### config.mk
export PLATFORM = ihp-sg13g2
export DESIGN_NAME = serial_adder_flat
export DESIGN_NICKNAME = d
export VERILOG_FILES = /design/src/rtl/serial_adder_if.sv /design/src/rtl/serial_adder.sv /design/src/flat_wrapper.sv
export SDC_FILE = /design/constraint.sdc
export NUM_CORES = 1
export LEC_CHECK = 0
export BUFFER_PORTS_ARGS = -buffer_cell sg13g2_buf_2
export CELL_PAD_IN_SITES_DETAIL_PLACEMENT = 1
export CELL_PAD_IN_SITES_GLOBAL_PLACEMENT = 2
export CORE_MARGIN = 20
export CORE_UTILIZATION = 40
export DETAILED_ROUTE_END_ITERATION = 8
export PLACE_DENSITY = 0.84
export SYNTH_ARGS = -nofsm -noshare
export SYNTH_HDL_FRONTEND = slang
export SYNTH_SLANG_ARGS = --single-unit
### constraint.sdc
create_clock -name clk -period 1.7 [get_ports clk]
set_input_delay 0.17 -clock clk [delete_from_list [all_inputs] [get_ports clk]]
set_output_delay 0.17 -clock clk [all_outputs]
set_load 0.02 [all_outputs]
### src/rtl/serial_adder_if.sv
// Operand/result bundle for serial_adder: the master drives the request, the slave returns the result.
// Handshake: slave holds ready high while idle; a request is taken on any rising edge with start && ready, and done pulses one cycle when sum/cout/ovf update.
interface serial_adder_if #(
  parameter int WIDTH = 16
);
  logic             start;
  logic             sub;
  logic [WIDTH-1:0] a;
  logic [WIDTH-1:0] b;
  logic             cin;
  logic             ready;
  logic [WIDTH-1:0] sum;
  logic             cout;
  logic             ovf;
  logic             done;

  modport master (
    output start, sub, a, b, cin,
    input  ready, sum, cout, ovf, done
  );

  modport slave (
    input  start, sub, a, b, cin,
    output ready, sum, cout, ovf, done
  );
endinterface

### src/rtl/serial_adder.sv
// Digit-serial adder/subtractor: DIGIT bits per cycle, LSB slice first, WIDTH/DIGIT cycles per operation.
module serial_adder #(
  parameter int WIDTH = 16,
  parameter int DIGIT = 4
) (
  input  logic          clk,
  input  logic          rst,
  serial_adder_if.slave bus,
  output logic          dbg_run_o
);
  localparam int N  = WIDTH / DIGIT;
  localparam int CW = (N > 1) ? $clog2(N) : 1;

  typedef enum logic {
    S_IDLE = 1'b0,
    S_RUN  = 1'b1
  } state_e;

  state_e           state_q;
  logic [WIDTH-1:0] a_q;
  logic [WIDTH-1:0] b_q;
  logic [WIDTH-1:0] acc_q;
  logic [WIDTH-1:0] sum_q;
  logic [CW-1:0]    cnt_q;
  logic             carry_q;
  logic             cout_q;
  logic             ovf_q;
  logic             done_q;

  logic [DIGIT:0]   slice_d;
  logic [WIDTH-1:0] acc_d;
  logic             ovf_d;
  logic             last_d;

  // Operands shift right each cycle, so the active slice is always the low DIGIT bits.
  always_comb begin
    slice_d = {1'b0, a_q[DIGIT-1:0]} + {1'b0, b_q[DIGIT-1:0]} + {{DIGIT{1'b0}}, carry_q};
    acc_d   = (acc_q >> DIGIT) | (WIDTH'(slice_d[DIGIT-1:0]) << (WIDTH - DIGIT));
    // Carry into the MSB is recovered from the MSB's sum bit and its two inputs.
    ovf_d   = a_q[DIGIT-1] ^ b_q[DIGIT-1] ^ slice_d[DIGIT-1] ^ slice_d[DIGIT];
    last_d  = (cnt_q == CW'(N - 1));
  end

  always_ff @(posedge clk) begin
    if (rst) begin
      state_q <= S_IDLE;
      a_q     <= '0;
      b_q     <= '0;
      acc_q   <= '0;
      sum_q   <= '0;
      cnt_q   <= '0;
      carry_q <= 1'b0;
      cout_q  <= 1'b0;
      ovf_q   <= 1'b0;
      done_q  <= 1'b0;
    end else begin
      done_q <= 1'b0;
      case (state_q)
        S_IDLE: begin
          if (bus.start) begin
            a_q     <= bus.a;
            b_q     <= bus.sub ? ~bus.b : bus.b;
            carry_q <= bus.sub | bus.cin;
            cnt_q   <= '0;
            state_q <= S_RUN;
          end
        end
        S_RUN: begin
          a_q     <= a_q >> DIGIT;
          b_q     <= b_q >> DIGIT;
          acc_q   <= acc_d;
          carry_q <= slice_d[DIGIT];
          cnt_q   <= cnt_q + CW'(1);
          if (last_d) begin
            sum_q   <= acc_d;
            cout_q  <= slice_d[DIGIT];
            ovf_q   <= ovf_d;
            done_q  <= 1'b1;
            state_q <= S_IDLE;
          end
        end
        default: state_q <= S_IDLE;
      endcase
    end
  end

  assign bus.ready = (state_q == S_IDLE);
  assign bus.sum   = sum_q;
  assign bus.cout  = cout_q;
  assign bus.ovf   = ovf_q;
  assign bus.done  = done_q;
  assign dbg_run_o = (state_q == S_RUN);
endmodule
### src/flat_wrapper.sv
// flat-port wrapper written by rule: the top's interface ports become plain ports
module serial_adder_flat 
#(
  parameter int WIDTH = 16,
  parameter int DIGIT = 4
)
  (clk, rst, dbg_run_o, bus_start, bus_sub, bus_a, bus_b, bus_cin, bus_ready, bus_sum, bus_cout, bus_ovf, bus_done);
  serial_adder_if #(.WIDTH(WIDTH)) bus_i ();
  input  logic clk;
  input  logic rst;
  output logic dbg_run_o;
  input wire logic [$bits(bus_i.start)-1:0] bus_start;
  input wire logic [$bits(bus_i.sub)-1:0] bus_sub;
  input wire logic [$bits(bus_i.a)-1:0] bus_a;
  input wire logic [$bits(bus_i.b)-1:0] bus_b;
  input wire logic [$bits(bus_i.cin)-1:0] bus_cin;
  output wire logic [$bits(bus_i.ready)-1:0] bus_ready;
  output wire logic [$bits(bus_i.sum)-1:0] bus_sum;
  output wire logic [$bits(bus_i.cout)-1:0] bus_cout;
  output wire logic [$bits(bus_i.ovf)-1:0] bus_ovf;
  output wire logic [$bits(bus_i.done)-1:0] bus_done;
  assign bus_i.start = bus_start;
  assign bus_i.sub = bus_sub;
  assign bus_i.a = bus_a;
  assign bus_i.b = bus_b;
  assign bus_i.cin = bus_cin;
  assign bus_ready = bus_i.ready;
  assign bus_sum = bus_i.sum;
  assign bus_cout = bus_i.cout;
  assign bus_ovf = bus_i.ovf;
  assign bus_done = bus_i.done;
  serial_adder #(.WIDTH(WIDTH), .DIGIT(DIGIT)) u_core (.clk(clk), .rst(rst), .bus(bus_i), .dbg_run_o(dbg_run_o));
endmodule
==> PnR_summary.wiki, run 1 <==
{| class="wikitable"
! Metric !! Value
|-
| Count of nets after finishing || 545
|-
| Worst r2r path cells || 6
|-
| Fraction of final layout cells with drive strength greater than 1 || 15.4%
|-
| CP Data Required Time || 1530 ps
|-
| Start of the worst register-to-register path || u_core.cnt_q[0]$_SDFFE_PP0P_
|-
| FF+latch count, synth || 67
|-
| Cell depth of the worst hold path || 2
|-
| Number of global-route vias before repair || 2906
|-
| Worst-case hold slack || 17.9 ps
|-
| Shortest period the worst path allows || 1290 ps
|-
| Std cell rows || 31
|-
| Critical path class || reg2out
|-
| Leakage power figure || 403 nW
|-
| Synth warnings || 1
|-
| Clk Latency, worst-skew pair || 330 ps
|-
| Setup repair after global routing missed its margin || false
|-
| Number of fillers in the final layout || 1003
|-
| Total area of sequential cells || 0.00328 mm²
|-
| First drt pass iteration count || 4
|-
| Worst ir drop on vdd || 0.00896 V
|-
| Total overflow reported by the global router || 0
|-
| Count of hold buffers inserted by post-cts repair || 2
|-
| TritonCTS clock tree || built
|-
| Wire length of the first global-routing pass || 18700 µm
|-
| Max transition margin || 89.0%
|-
| Portion of the clock cycle consumed by the worst path in the final layout || 76.0%
|-
| Area of the core || 0.0142 mm²
|-
| Area overhead of the layout relative to synthesis || 26.0%
|-
| Boundary Pins || 58
|-
| Cell Area, Synth || 0.00591 mm²
|-
| Post-synthesis average cell area || 16.5 µm²
|-
| Number of levels in the clock H-tree || 4
|-
| Max-fanout violation count || 1
|-
| Yosys cell types || 21
|-
| Peak fanout along the critical path || 8
|-
| Total Negative Setup Slacks || 0 ps
|-
| Setup violation total in the final timing report || 0
|-
| Post-route clock skew || 5.13 ps
|-
| Number of CTS-inserted buffers || 17
|-
| Post-CTS setup buffer count || 0
|-
| Y dimension of the die || 162 µm
|-
| Max_cap viols || 0
|-
| Result of the run || finished, violations left
|-
| Maximum number of pins on one net before global-route repair || 17
|-
| Area of the die || 0.0261 mm²
|-
| Complex-gate fraction of the synthesized area || 14.8%
|-
| Post-synthesis share of cell area spent on and, or, nand and nor gates || 14.8%
|-
| Post-DRT Antenna Nets || 0
|-
| Pwr Total || 3.70 mW
|-
| Final wirelength || 11600 µm
|-
| Kind of launch point of the worst setup path || register
|-
| Worst Hold Path EP || u_core.acc_q[4]$_SDFFE_PP0P_
|-
| Multiplexer share of the synthesized area || 3.72%
|-
| Hold WC Path Type || in2reg
|-
| Worst min-delay path startpoint || rst
|-
| GPL Wtd Cong || 0.486
|-
| Transition time of the tightest slew-check pin || 276 ps
|-
| Clock tree root buffer cell || buf_4
|-
| Pwr per Cell Area || 497 mW/mm²
|-
| Multi-input combinational cell area || 0.00233 mm²
|-
| Failing checks || max-fanout violations
|-
| Main combinational cell family by area after synthesis || compound AO/OA/AOI/OAI gates
|-
| HPWL after detailed placement || 9110 µm
|-
| Via/cell ratio || 5.04
|-
| Tapcell Cnt || 0
|-
| Via count of the routed design || 2615
|-
| Final hold viol count || 0
|-
| Horizontal extent of the die || 162 µm
|-
| WL/cell || 22.4 µm
|-
| Clock-pin transition on the worst setup and hold timing paths || 30 ps
|-
| Post-CTS resize count || 0
|-
| Final number of max-transition violations || 0
|-
| Port bufs || 57
|-
| Antenna Cells || 0
|-
| Post-synthesis instance total || 357
|-
| Fraction of the yosys area taken by sequential cells || 55.6%
|-
| Number of antenna violations at the first check in global routing || 0
|-
| Clock Path Buffers || 2
|-
| Data arrival, critical path || 1120 ps
|-
| End of the worst register-to-register path || u_core.bus.sum[0]$_SDFFE_PP0P_
|-
| Critical Path Sink Type || primary output
|-
| Max frequency || 0.774 GHz
|-
| Initial Utilization || 41.7%
|-
| R2R Setup Slk || 510 ps
|-
| Global-route usage over all layers || 6.40%
|-
| Post-synthesis xor/xnor area fraction || 6.15%
|-
| Number of sinks handled by clock tree synthesis || 67
|-
| Detailed-route DRC error count || 0
|-
| First DRT Iteration DRCs || 79
|}
-- state kept, by name (all words and copies together) (netlist names) --
register,flops
u_core.a_q,16
u_core.acc_q,12
u_core.b_q,16
u_core.bus.cout,1
u_core.bus.done,1
u_core.bus.ovf,1
u_core.bus.sum,16
u_core.carry_q,1
u_core.cnt_q,2
u_core.dbg_run_o,1
-- cell type report --
cell class                 instances  share of cell area (%)
inverter                          20                    1.49
tie                               67                    6.54
sequential                        67                    44.1
clock inverter                    13                   0.951
timing repair buffer              88                    10.3
multi-input combinational        247                    31.4
clock buffer                      17                    5.27
-- metrics by stage --
stage               worst slack (ps)  cell area, µm²  util (%)  cells
global placement                 541            6940      49.0    487
detailed placement               441            6940      49.0    487
finish                           408            7440      52.5    519
global route                     285            7440      52.5    519
CTS                              380            7440      52.5    519
floorplan                        727            6380         -    423
-- power breakdown --
| part | internal [mW] | switching, mW |
|---|---|---|
| clock network | 0.731 | 0.461 |
| logic | 0.111 | 0.153 |
| registers | 2.21 | 0.0318 |
| total | 3.05 | 0.646 |
-- synth_stat cells --
master | instances | area share, %
o21ai_1 | 17 | 2.6
nor2b_1 | 3 | 0.46
buf_1 | 15 | 1.8
a22oi_1 | 16 | 2.9
nor2_1 | 22 | 2.7
nand3_1 | 3 | 0.46
mux2_1 | 11 | 3.4
buf_2 | 7 | 1.1
a21oi_2 | 1 | 0.25
mux2_2 | 1 | 0.34
inv_1 | 19 | 1.8
a21o_1 | 2 | 0.43
or2_2 | 1 | 0.18
a21oi_1 | 56 | 8.6
inv_2 | 1 | 0.12
xor2_1 | 3 | 0.74
and2_1 | 2 | 0.31
nand2_1 | 87 | 11
tiehi | 1 | 0.12
xnor2_1 | 22 | 5.4
dfrbpq_1 | 67 | 56
-- how the worst max path moves through the flow --
stage | from | endpoint | slack, ps | cells past startpoint
floorplan | u_core.a_q[0]$_SDFFE_PP0P_ | u_core.bus.ovf$_SDFFE_PP0P_ | 730 | 5
global placement | rst | u_core.bus.sum[4]$_SDFFE_PP0P_ | 540 | 7
detailed placement | rst | u_core.bus.sum[0]$_SDFFE_PP0P_ | 440 | 7
CTS | u_core.dbg_run_o$_SDFF_PP0_ | dbg_run_o | 380 | 3
global route | u_core.dbg_run_o$_SDFF_PP0_ | bus_ready | 290 | 4
finish | u_core.dbg_run_o$_SDFF_PP0_ | bus_ready | 410 | 4
-- placed cells by master, fill, tap and decap left out, drive strengths merged --
cell / n
nand2: 87
and2: 2
xnor2: 22
or2: 1
nor2b: 3
a21o: 2
nand3: 3
dfrbpq: 67
buf: 103
mux2: 12
nor2: 22
dlygate4sd3: 2
a21oi: 57
o21ai: 17
xor2: 3
tiehi: 67
a22oi: 16
inv: 33
-- logic make-up after synthesis --
group | Yosys count
AO/OA/AOI/OAI | 92
XOR/XNOR | 25
buffers and inverters | 42
flip-flops | 67
multiplexers | 12
other | 1
AND/OR/NAND/NOR | 118
-- worst max-delay path: stages, from the launching register on --
cell,delay [ps]
dfrbpq_1,220
inv_1,160
buf_2,170
buf_1,130
buf_2,120
-- layer usage --
metal	routed length, µm	track usage (%)
Metal2	6490	16.0
Metal3	5110	10.3
Metal4	39	0
Metal5	0	0
Power figures use the tool's default switching activity.
==> run 2, diff against run 1 <==
Settings changed: CORE_UTILIZATION 40 to 37, PLACE_DENSITY 0.84 to 0.78.
Clock period 1.7 ns to 1.3 ns, I/O delays scaled along.
==> PnR_summary.wiki, run 2 (synthesized netlist as in run 1, its figures left out) <==
{| class="wikitable"
! Metric !! Value
|-
| Number of sinks handled by clock tree synthesis || 67 (unchanged)
|-
| Area of the core || 0.0152 mm² (+7.3%)
|-
| TritonCTS clock tree || built
|-
| Termination of the worst setup path || dbg_run_o
|-
| Number of levels in the clock H-tree || 4 (unchanged)
|-
| Worst r2r path cells || 5 (-1)
|-
| Max_cap viols || 0 (unchanged)
|-
| Top cell family by delay on the critical path || buffers and inverters
|-
| Global-route usage over all layers || 5.80% (-0.59 points)
|-
| Number of fillers in the final layout || 1081 (+7.8%)
|-
| Number of CTS-inserted buffers || 17 (unchanged)
|-
| Leakage power figure || 465 nW (+15%)
|-
| Number of antenna violations at the first check in global routing || 0 (unchanged)
|-
| Maximum number of pins on one net before global-route repair || 17 (unchanged)
|-
| Total Negative Setup Slacks || 0 ps (unchanged)
|-
| Antenna Cells || 0 (unchanged)
|-
| Count of buffering cells on the critical path with inverters included || 3 (-1)
|-
| Via/cell ratio || 5.03 (-0.24%)
|-
| CP Data Required Time || 1170 ps (-360 ps)
|-
| Max-fanout violation count || 1 (unchanged)
|-
| Total area of sequential cells || 0.00328 mm² (unchanged)
|-
| Worst setup startpoint || u_core.dbg_run_o$_SDFF_PP0_
|-
| Final hold viol count || 0 (unchanged)
|-
| Worst min-delay path startpoint || bus_b[15]
|-
| Horizontal extent of the die || 166 µm (+3.0%)
|-
| Failing checks || max-fanout violations
|-
| HPWL after detailed placement || 9010 µm (-1.1%)
|-
| Clk Latency, worst-skew pair || 330 ps (about the same)
|-
| Hold WC Path Type || in2reg
|-
| Critical path cell sequence || buf_1, buf_2, buf_2
|-
| Peak per-stage delay on the critical path || 250 ps (+30 ps)
|-
| Post-CTS setup buffer count || 0 (unchanged)
|-
| WL/cell || 21.9 µm (-2.3%)
|-
| Leading cell type in the layout, fill and taps excluded || nand2_1
|-
| Cell type of the slowest stage on the worst timing path || dfrbpq_1
|-
| Via count of the routed design || 2644 (+1.1%)
|-
| Area overhead of the layout relative to synthesis || 27.4%
|-
| Total overflow reported by the global router || 0 (unchanged)
|-
| Kind of launch point of the worst setup path || register
|-
| Cell depth of the worst hold path || 5 (+3)
|-
| GPL Wtd Cong || 0.499 (+2.8%)
|-
| Port bufs || 57 (unchanged)
|-
| Most frequent cell on the critical path || buf_2
|-
| Max frequency || 0.867 GHz
|-
| Worst ir drop on vdd || 0.00817 V (-8.9%)
|-
| Transition time of the tightest slew-check pin || 283 ps (+6.98 ps)
|-
| Clock-pin transition on the worst setup and hold timing paths || 30 ps (about the same)
|-
| Shortest period the worst path allows || 1150 ps
|-
| Final wirelength || 11500 µm (-0.95%)
|-
| Critical Path Sink Type || primary output
|-
| Max transition margin || 88.7% (-0.28 points)
|-
| Y dimension of the die || 166 µm (+3.0%)
|-
| Count of nets after finishing || 552 (+1.3%)
|-
| Data arrival, critical path || 1020 ps (-100 ps)
|-
| Fraction of final layout cells with drive strength greater than 1 || 15.8% (+0.37 points)
|-
| Crit path depth || 3 (-1)
|-
| Peak fanout along the critical path || 8 (unchanged)
|-
| Result of the run || finished, violations left
|-
| Std cell rows || 32 (+3.2%)
|-
| First DRT Iteration DRCs || 104 (+32%)
|-
| Multi-input combinational cell area || 0.00233 mm² (unchanged)
|-
| Boundary Pins || 58 (unchanged)
|-
| Initial Utilization || 38.8% (-2.8 points)
|-
| Post-route clock skew || 4.52 ps (-0.613 ps)
|-
| Number of global-route vias before repair || 2893 (-0.45%)
|-
| Pwr Total || 4.85 mW (+31%)
|-
| Setup violation total in the final timing report || 0 (unchanged)
|-
| Post-DRT Antenna Nets || 0 (unchanged)
|-
| Critical path class || reg2out
|-
| Clock Path Buffers || 2 (unchanged)
|-
| Pwr per Cell Area || 645 mW/mm² (+30%)
|-
| Area of the die || 0.0277 mm² (+6.1%)
|-
| Wire length of the first global-routing pass || 18200 µm (-2.4%)
|-
| Portion of the clock cycle consumed by the worst path in the final layout || 88.7%
|-
| Commonest cells after routing, fill and taps aside || nand2_1, dfrbpq_1, tiehi
|-
| First drt pass iteration count || 4 (unchanged)
|-
| Detailed-route DRC error count || 0 (unchanged)
|-
| Clock tree root buffer cell || buf_4
|-
| End of the worst register-to-register path || u_core.carry_q$_SDFFE_PP0P_
|-
| Tapcell Cnt || 0 (unchanged)
|-
| Final number of max-transition violations || 0 (unchanged)
|-
| R2R Setup Slk || 170 ps (-340 ps)
|-
| Setup repair after global routing missed its margin || false
|-
| Start of the worst register-to-register path || u_core.a_q[0]$_SDFFE_PP0P_
|}
==> run 2: cell types whose count changed in the layout (fill, tap and decap cells not counted) <==
cell,change
buf_2,+3
dlygate4sd3_1,+3
buf_1,+1
==> run 2: worst register-to-register path, stage delays in order, from the launching register on <==
cell and delay (ps):
dfrbpq_1 230, o21ai_1 210, a21o_1 160, a22oi_1 130, o21ai_1 170, a21oi_1 100
==> run 2: worst min-delay path by stage <==
stage	end	slack, ps
detailed placement	u_core.bus.cout$_SDFFE_PP0P_	280
finish	u_core.b_q[15]$_SDFFE_PP0P_	70
CTS	u_core.b_q[12]$_SDFFE_PP0P_	50
global placement	u_core.bus.cout$_SDFFE_PP0P_	270
global route	u_core.b_q[12]$_SDFFE_PP0P_	70
floorplan	u_core.a_q[12]$_SDFFE_PP0P_	240
==> run 2: power by group <==
part | internal (mW) | switching (mW)
logic | 0.152 | 0.197
registers | 2.89 | 0.0427
clock network | 0.956 | 0.614
total | 4.00 | 0.854
==> run 2: layout make-up <==
type | instances | area share, %
clock buffers | 17 | 5.21
clock inverters | 13 | 0.941
inverters | 20 | 1.47
tie cells | 67 | 6.46
flip-flops and latches | 67 | 43.6
repair buffers | 95 | 11.3
multi-input cells | 247 | 31.0
==> run 2: routing by layer <==
| layer | vias to the layer above | track usage (%) | wire (µm) |
|---|---|---|---|
| Metal5 | - | 0 | 0 |
| Metal4 | 0 | 0 | 23 |
| Metal3 | 5 | 9.16 | 5010 |
| Metal2 | 1151 | 14.7 | 6490 |
| Metal1 | 1488 | - | - |
==> run 2: per-stage QoR <==
step,utilization [%],worst slack (ps),instances,hold slack (ps),instance area [µm²]
2_1_floorplan,-,327,423,236,6380
3_3_place_gp,45.9,240,491,275,6980
3_5_place_dp,45.9,219,491,278,6980
4_1_cts,49.4,61.7,526,50.8,7520
5_1_grt,49.5,36.3,526,66.2,7520
6_report,49.5,147,526,70.5,7520
==> run 2: timing repair <==
item	in CTS	in global routing
endpoints found under the setup margin	0	1
resized for setup	0	1
hold endpoints to repair	8	0
hold buffers	5	0
==> run 3, diff against run 2 <==
Settings changed: ABC_AREA from default to 1, PLACE_DENSITY 0.78 to 0.77.
==> PnR_summary.wiki, run 3 <==
{| class="wikitable"
! Metric !! Value
|-
| Count of nets after finishing || 525 (-4.9%)
|-
| Finished Cell Area || 0.00736 mm² (-2.2%)
|-
| Cell type of the slowest stage on the worst timing path || dfrbpq_2
|-
| Post-synthesis share of cell area spent on and, or, nand and nor gates || 13.9% (-0.94 points)
|-
| Final wirelength || 11100 µm (-3.5%)
|-
| Post-synthesis xor/xnor area fraction || 5.66% (-0.48 points)
|-
| Critical Path Sink Type || primary output
|-
| Highest metal used || Metal4
|-
| Fraction of final layout cells with drive strength greater than 1 || 18.4% (+2.7 points)
|-
| Failing checks || max-fanout violations
|-
| Port bufs || 57 (unchanged)
|-
| Y dimension of the die || 163 µm (-1.7%)
|-
| Synth warnings || 1 (unchanged)
|-
| Routed wire length on Metal3 || 4610 µm (-8.0%)
|-
| Max transition margin || 92.3% (+3.6 points)
|-
| Horizontal extent of the die || 163 µm (-1.7%)
|-
| Max frequency || 0.840 GHz (-3.1%)
|-
| Max_cap viols || 0 (unchanged)
|-
| Worst-case hold slack || 20.6 ps (-49.9 ps)
|-
| Clock tree root buffer cell || buf_4
|-
| Peak per-stage delay on the critical path || 220 ps (-30 ps)
|-
| Result of the run || finished, violations left
|-
| Total overflow reported by the global router || 0 (unchanged)
|-
| Critical path class || reg2out
|-
| Post-placement cell area || 0.00669 mm² (-4.1%)
|-
| Setup violation total in the final timing report || 0 (unchanged)
|-
| Cell depth of the worst hold path || 3 (-2)
|-
| Pwr per Cell Area || 659 mW/mm² (+2.1%)
|-
| Fraction of the yosys area taken by sequential cells || 58.2% (+2.6 points)
|-
| CP Data Required Time || 1170 ps (about the same)
|-
| Detailed-route DRC error count || 0 (unchanged)
|-
| Number of antenna violations at the first check in global routing || 0 (unchanged)
|-
| Worst min-delay path startpoint || bus_a[2]
|-
| Worst ir drop on vdd || 0.00686 V (-16%)
|-
| Boundary Pins || 58 (unchanged)
|-
| Critical path cell sequence || buf_2, buf_2, buf_4, inv_1, buf_2
|-
| Antenna Cells || 0 (unchanged)
|-
| Worst r2r path cells || 8 (+3)
|-
| First drt pass iteration count || 4 (unchanged)
|-
| Area of the core || 0.0144 mm² (-5.3%)
|-
| Number of global-route vias before repair || 2787 (-3.7%)
|-
| Area contributors post-synth || dfrbpq_1, a221oi_1, o21ai_1
|-
| Number of CTS-inserted buffers || 17 (unchanged)
|-
| Pwr Total || 4.85 mW (-0.19%)
|-
| Number of levels in the clock H-tree || 4 (unchanged)
|-
| Area overhead of the layout relative to synthesis || 30.4%
|-
| Synth cell count leaders || dfrbpq_1, nand2_1, o21ai_1
|-
| R2R Setup Slk || 210 ps (+40 ps)
|-
| Commonest cells after routing, fill and taps aside || tiehi, dfrbpq_1, buf_2
|-
| Number of standard cells in the final layout excluding fillers || 499 (-5.1%)
|-
| Portion of the clock cycle consumed by the worst path in the final layout || 91.6% (+2.9 points)
|-
| Max-fanout violation count || 1 (unchanged)
|-
| Shortest period the worst path allows || 1190 ps (+37.1 ps)
|-
| Post-DRT Antenna Nets || 0 (unchanged)
|-
| Clk Latency, worst-skew pair || 340 ps (about the same)
|-
| Total Metal4 wirelength after detailed routing || 40 µm (+74%)
|-
| Routed Metal2 length || 6470 µm (-0.26%)
|-
| Inst Count DP || 455 (-7.3%)
|-
| Kind of launch point of the worst setup path || register
|-
| Hold WC Path Type || in2reg
|-
| Most frequent cell after synthesis || dfrbpq_1
|-
| Count of buffering cells on the critical path with inverters included || 5 (+2)
|-
| Cell Area, Synth || 0.00564 mm² (-4.5%)
|-
| WL/cell || 22.3 µm (+1.7%)
|-
| Cell taking the most area after synthesis || dfrbpq_1
|-
| Number of sinks handled by clock tree synthesis || 67 (unchanged)
|-
| HPWL after detailed placement || 8610 µm (-4.4%)
|-
| Wire length of the first global-routing pass || 17700 µm (-3.1%)
|-
| Setup repair after global routing missed its margin || false
|-
| Complex-gate fraction of the synthesized area || 15.8% (+0.93 points)
|-
| Via/cell ratio || 5.05 (+0.43%)
|-
| Data arrival, critical path || 1060 ps (+40 ps)
|-
| Multiplexer share of the synthesized area || 0% (-3.7 points)
|-
| Top cell family by delay on the critical path || buffers and inverters
|-
| Final number of max-transition violations || 0 (unchanged)
|-
| Total Negative Setup Slacks || 0 ps (unchanged)
|-
| Peak fanout along the critical path || 8 (unchanged)
|-
| Post-synthesis average cell area || 17.8 µm² (+7.5%)
|-
| Worst Hold Path EP || u_core.a_q[2]$_SDFFE_PP0P_
|-
| Yosys cell types || 22 (+4.8%)
|-
| Transition time of the tightest slew-check pin || 194 ps (-89.5 ps)
|-
| FF+latch count, synth || 67 (unchanged)
|-
| Fraction of post-synthesis cell area in the top cell type by area || 58.2% (+2.6 points)
|-
| Maximum number of pins on one net before global-route repair || 17 (unchanged)
|-
| Final hold viol count || 0 (unchanged)
|-
| Via count of the routed design || 2519 (-4.7%)
|-
| End of the worst register-to-register path || u_core.b_q[6]$_SDFFE_PP0P_
|-
| Std cell rows || 31 (-3.1%)
|-
| Post-synth top flop || dfrbpq_1
|-
| Start of the worst register-to-register path || u_core.dbg_run_o$_SDFF_PP0_
|-
| Area of the die || 0.0267 mm² (-3.4%)
|-
| Post-route clock skew || 5.06 ps (+0.547 ps)
|-
| Tapcell Cnt || 0 (unchanged)
|-
| Global-route usage over all layers || 6.00% (+0.19 points)
|-
| Main combinational cell family by area after synthesis || compound AO/OA/AOI/OAI gates
|-
| Leading cell type in the layout, fill and taps excluded || tiehi
|-
| Leakage power figure || 434 nW (-6.8%)
|-
| Post-synthesis instance total || 317 (-11%)
|-
| Clock-pin transition on the worst setup and hold timing paths || 30 ps (about the same)
|-
| Most frequent cell on the critical path || buf_2
|-
| First DRT Iteration DRCs || 153 (+47%)
|-
| Initial Utilization || 39.2% (+0.34 points)
|-
| TritonCTS clock tree || built
|-
| Clock Path Buffers || 2 (unchanged)
|-
| GPL Wtd Cong || 0.506 (+1.4%)
|}
[run 3: cell count changes after synthesis, sizes merged, moves of 6 or more]
cell    before  now
a21oi       57   22
a221oi       0   20
a22oi       16   10
mux2        12    0
nand2       87   38
nor2        22   32
nor2b        3   21
o21ai       17   32
xnor2       22    4
xor2         3   18
[run 3: area by class of cell]
type,instances,area [µm²]
multi-input cells,203,1990
clock inverters,13,70.8
fillers,986,7040
clock buffers,17,392
tie cells,67,486
repair buffers,107,987
flip-flops and latches,67,3280
inverters,25,145
[run 3: repair_timing]
| item | in CTS | in global routing |
|---|---|---|
| setup endpoints to repair | 1 | 3 |
| setup buffers | 0 | 4 |
| pin swaps | 0 | 1 |
| hold buffers | 9 | 1 |
| hold endpoints to repair | 9 | 1 |
| gates resized for setup | 3 | 2 |
[run 3: worst max-delay path by stage]
| stage | from | to | slack [ps] | cells past startpoint |
|---|---|---|---|---|
| 2_1_floorplan | u_core.dbg_run_o$_SDFF_PP0_ | u_core.bus.sum[10]$_SDFFE_PP0P_ | 400 | 6 |
| 3_3_place_gp | u_core.dbg_run_o$_SDFF_PP0_ | u_core.b_q[0]$_SDFFE_PP0P_ | 260 | 5 |
| 3_5_place_dp | u_core.dbg_run_o$_SDFF_PP0_ | u_core.b_q[6]$_SDFFE_PP0P_ | 110 | 8 |
| 4_1_cts | u_core.dbg_run_o$_SDFF_PP0_ | bus_ready | 10 | 5 |
| 5_1_grt | u_core.dbg_run_o$_SDFF_PP0_ | bus_ready | 10 | 5 |
| 6_report | u_core.dbg_run_o$_SDFF_PP0_ | bus_ready | 110 | 5 |
[run 3: cell families after synthesis]
logic type / after synthesis
other cells: 1
xor+xnor: 22
compound gates: 84
simple gates: 97
buf+inv: 46
flops: 67
[run 3: per-layer routing]
layer | GRT usage [%] | vias up
Metal1 | - | 1410
Metal2 | 16.0 | 1098
Metal3 | 8.85 | 11
Metal4 | 0 | 0
Metal5 | 0 | -
[run 3: power by group]
part | total, mW | internal, mW | switching, mW
clock network | 1.56 | 0.957 | 0.599
registers | 2.94 | 2.90 | 0.0379
logic | 0.347 | 0.155 | 0.192
[run 3: per-stage QoR]
stage,util [%],worst slack [ps]
6_report,51.1,110
5_1_grt,51.1,10.8
4_1_cts,50.7,10.9
3_5_place_dp,46.4,108
3_3_place_gp,46.4,258
2_1_floorplan,-,403
[run 3: worst min-delay path, cell delays in order]
cell      delay (ps)
buf_2             50
a221oi_1          60
nor2_1            50
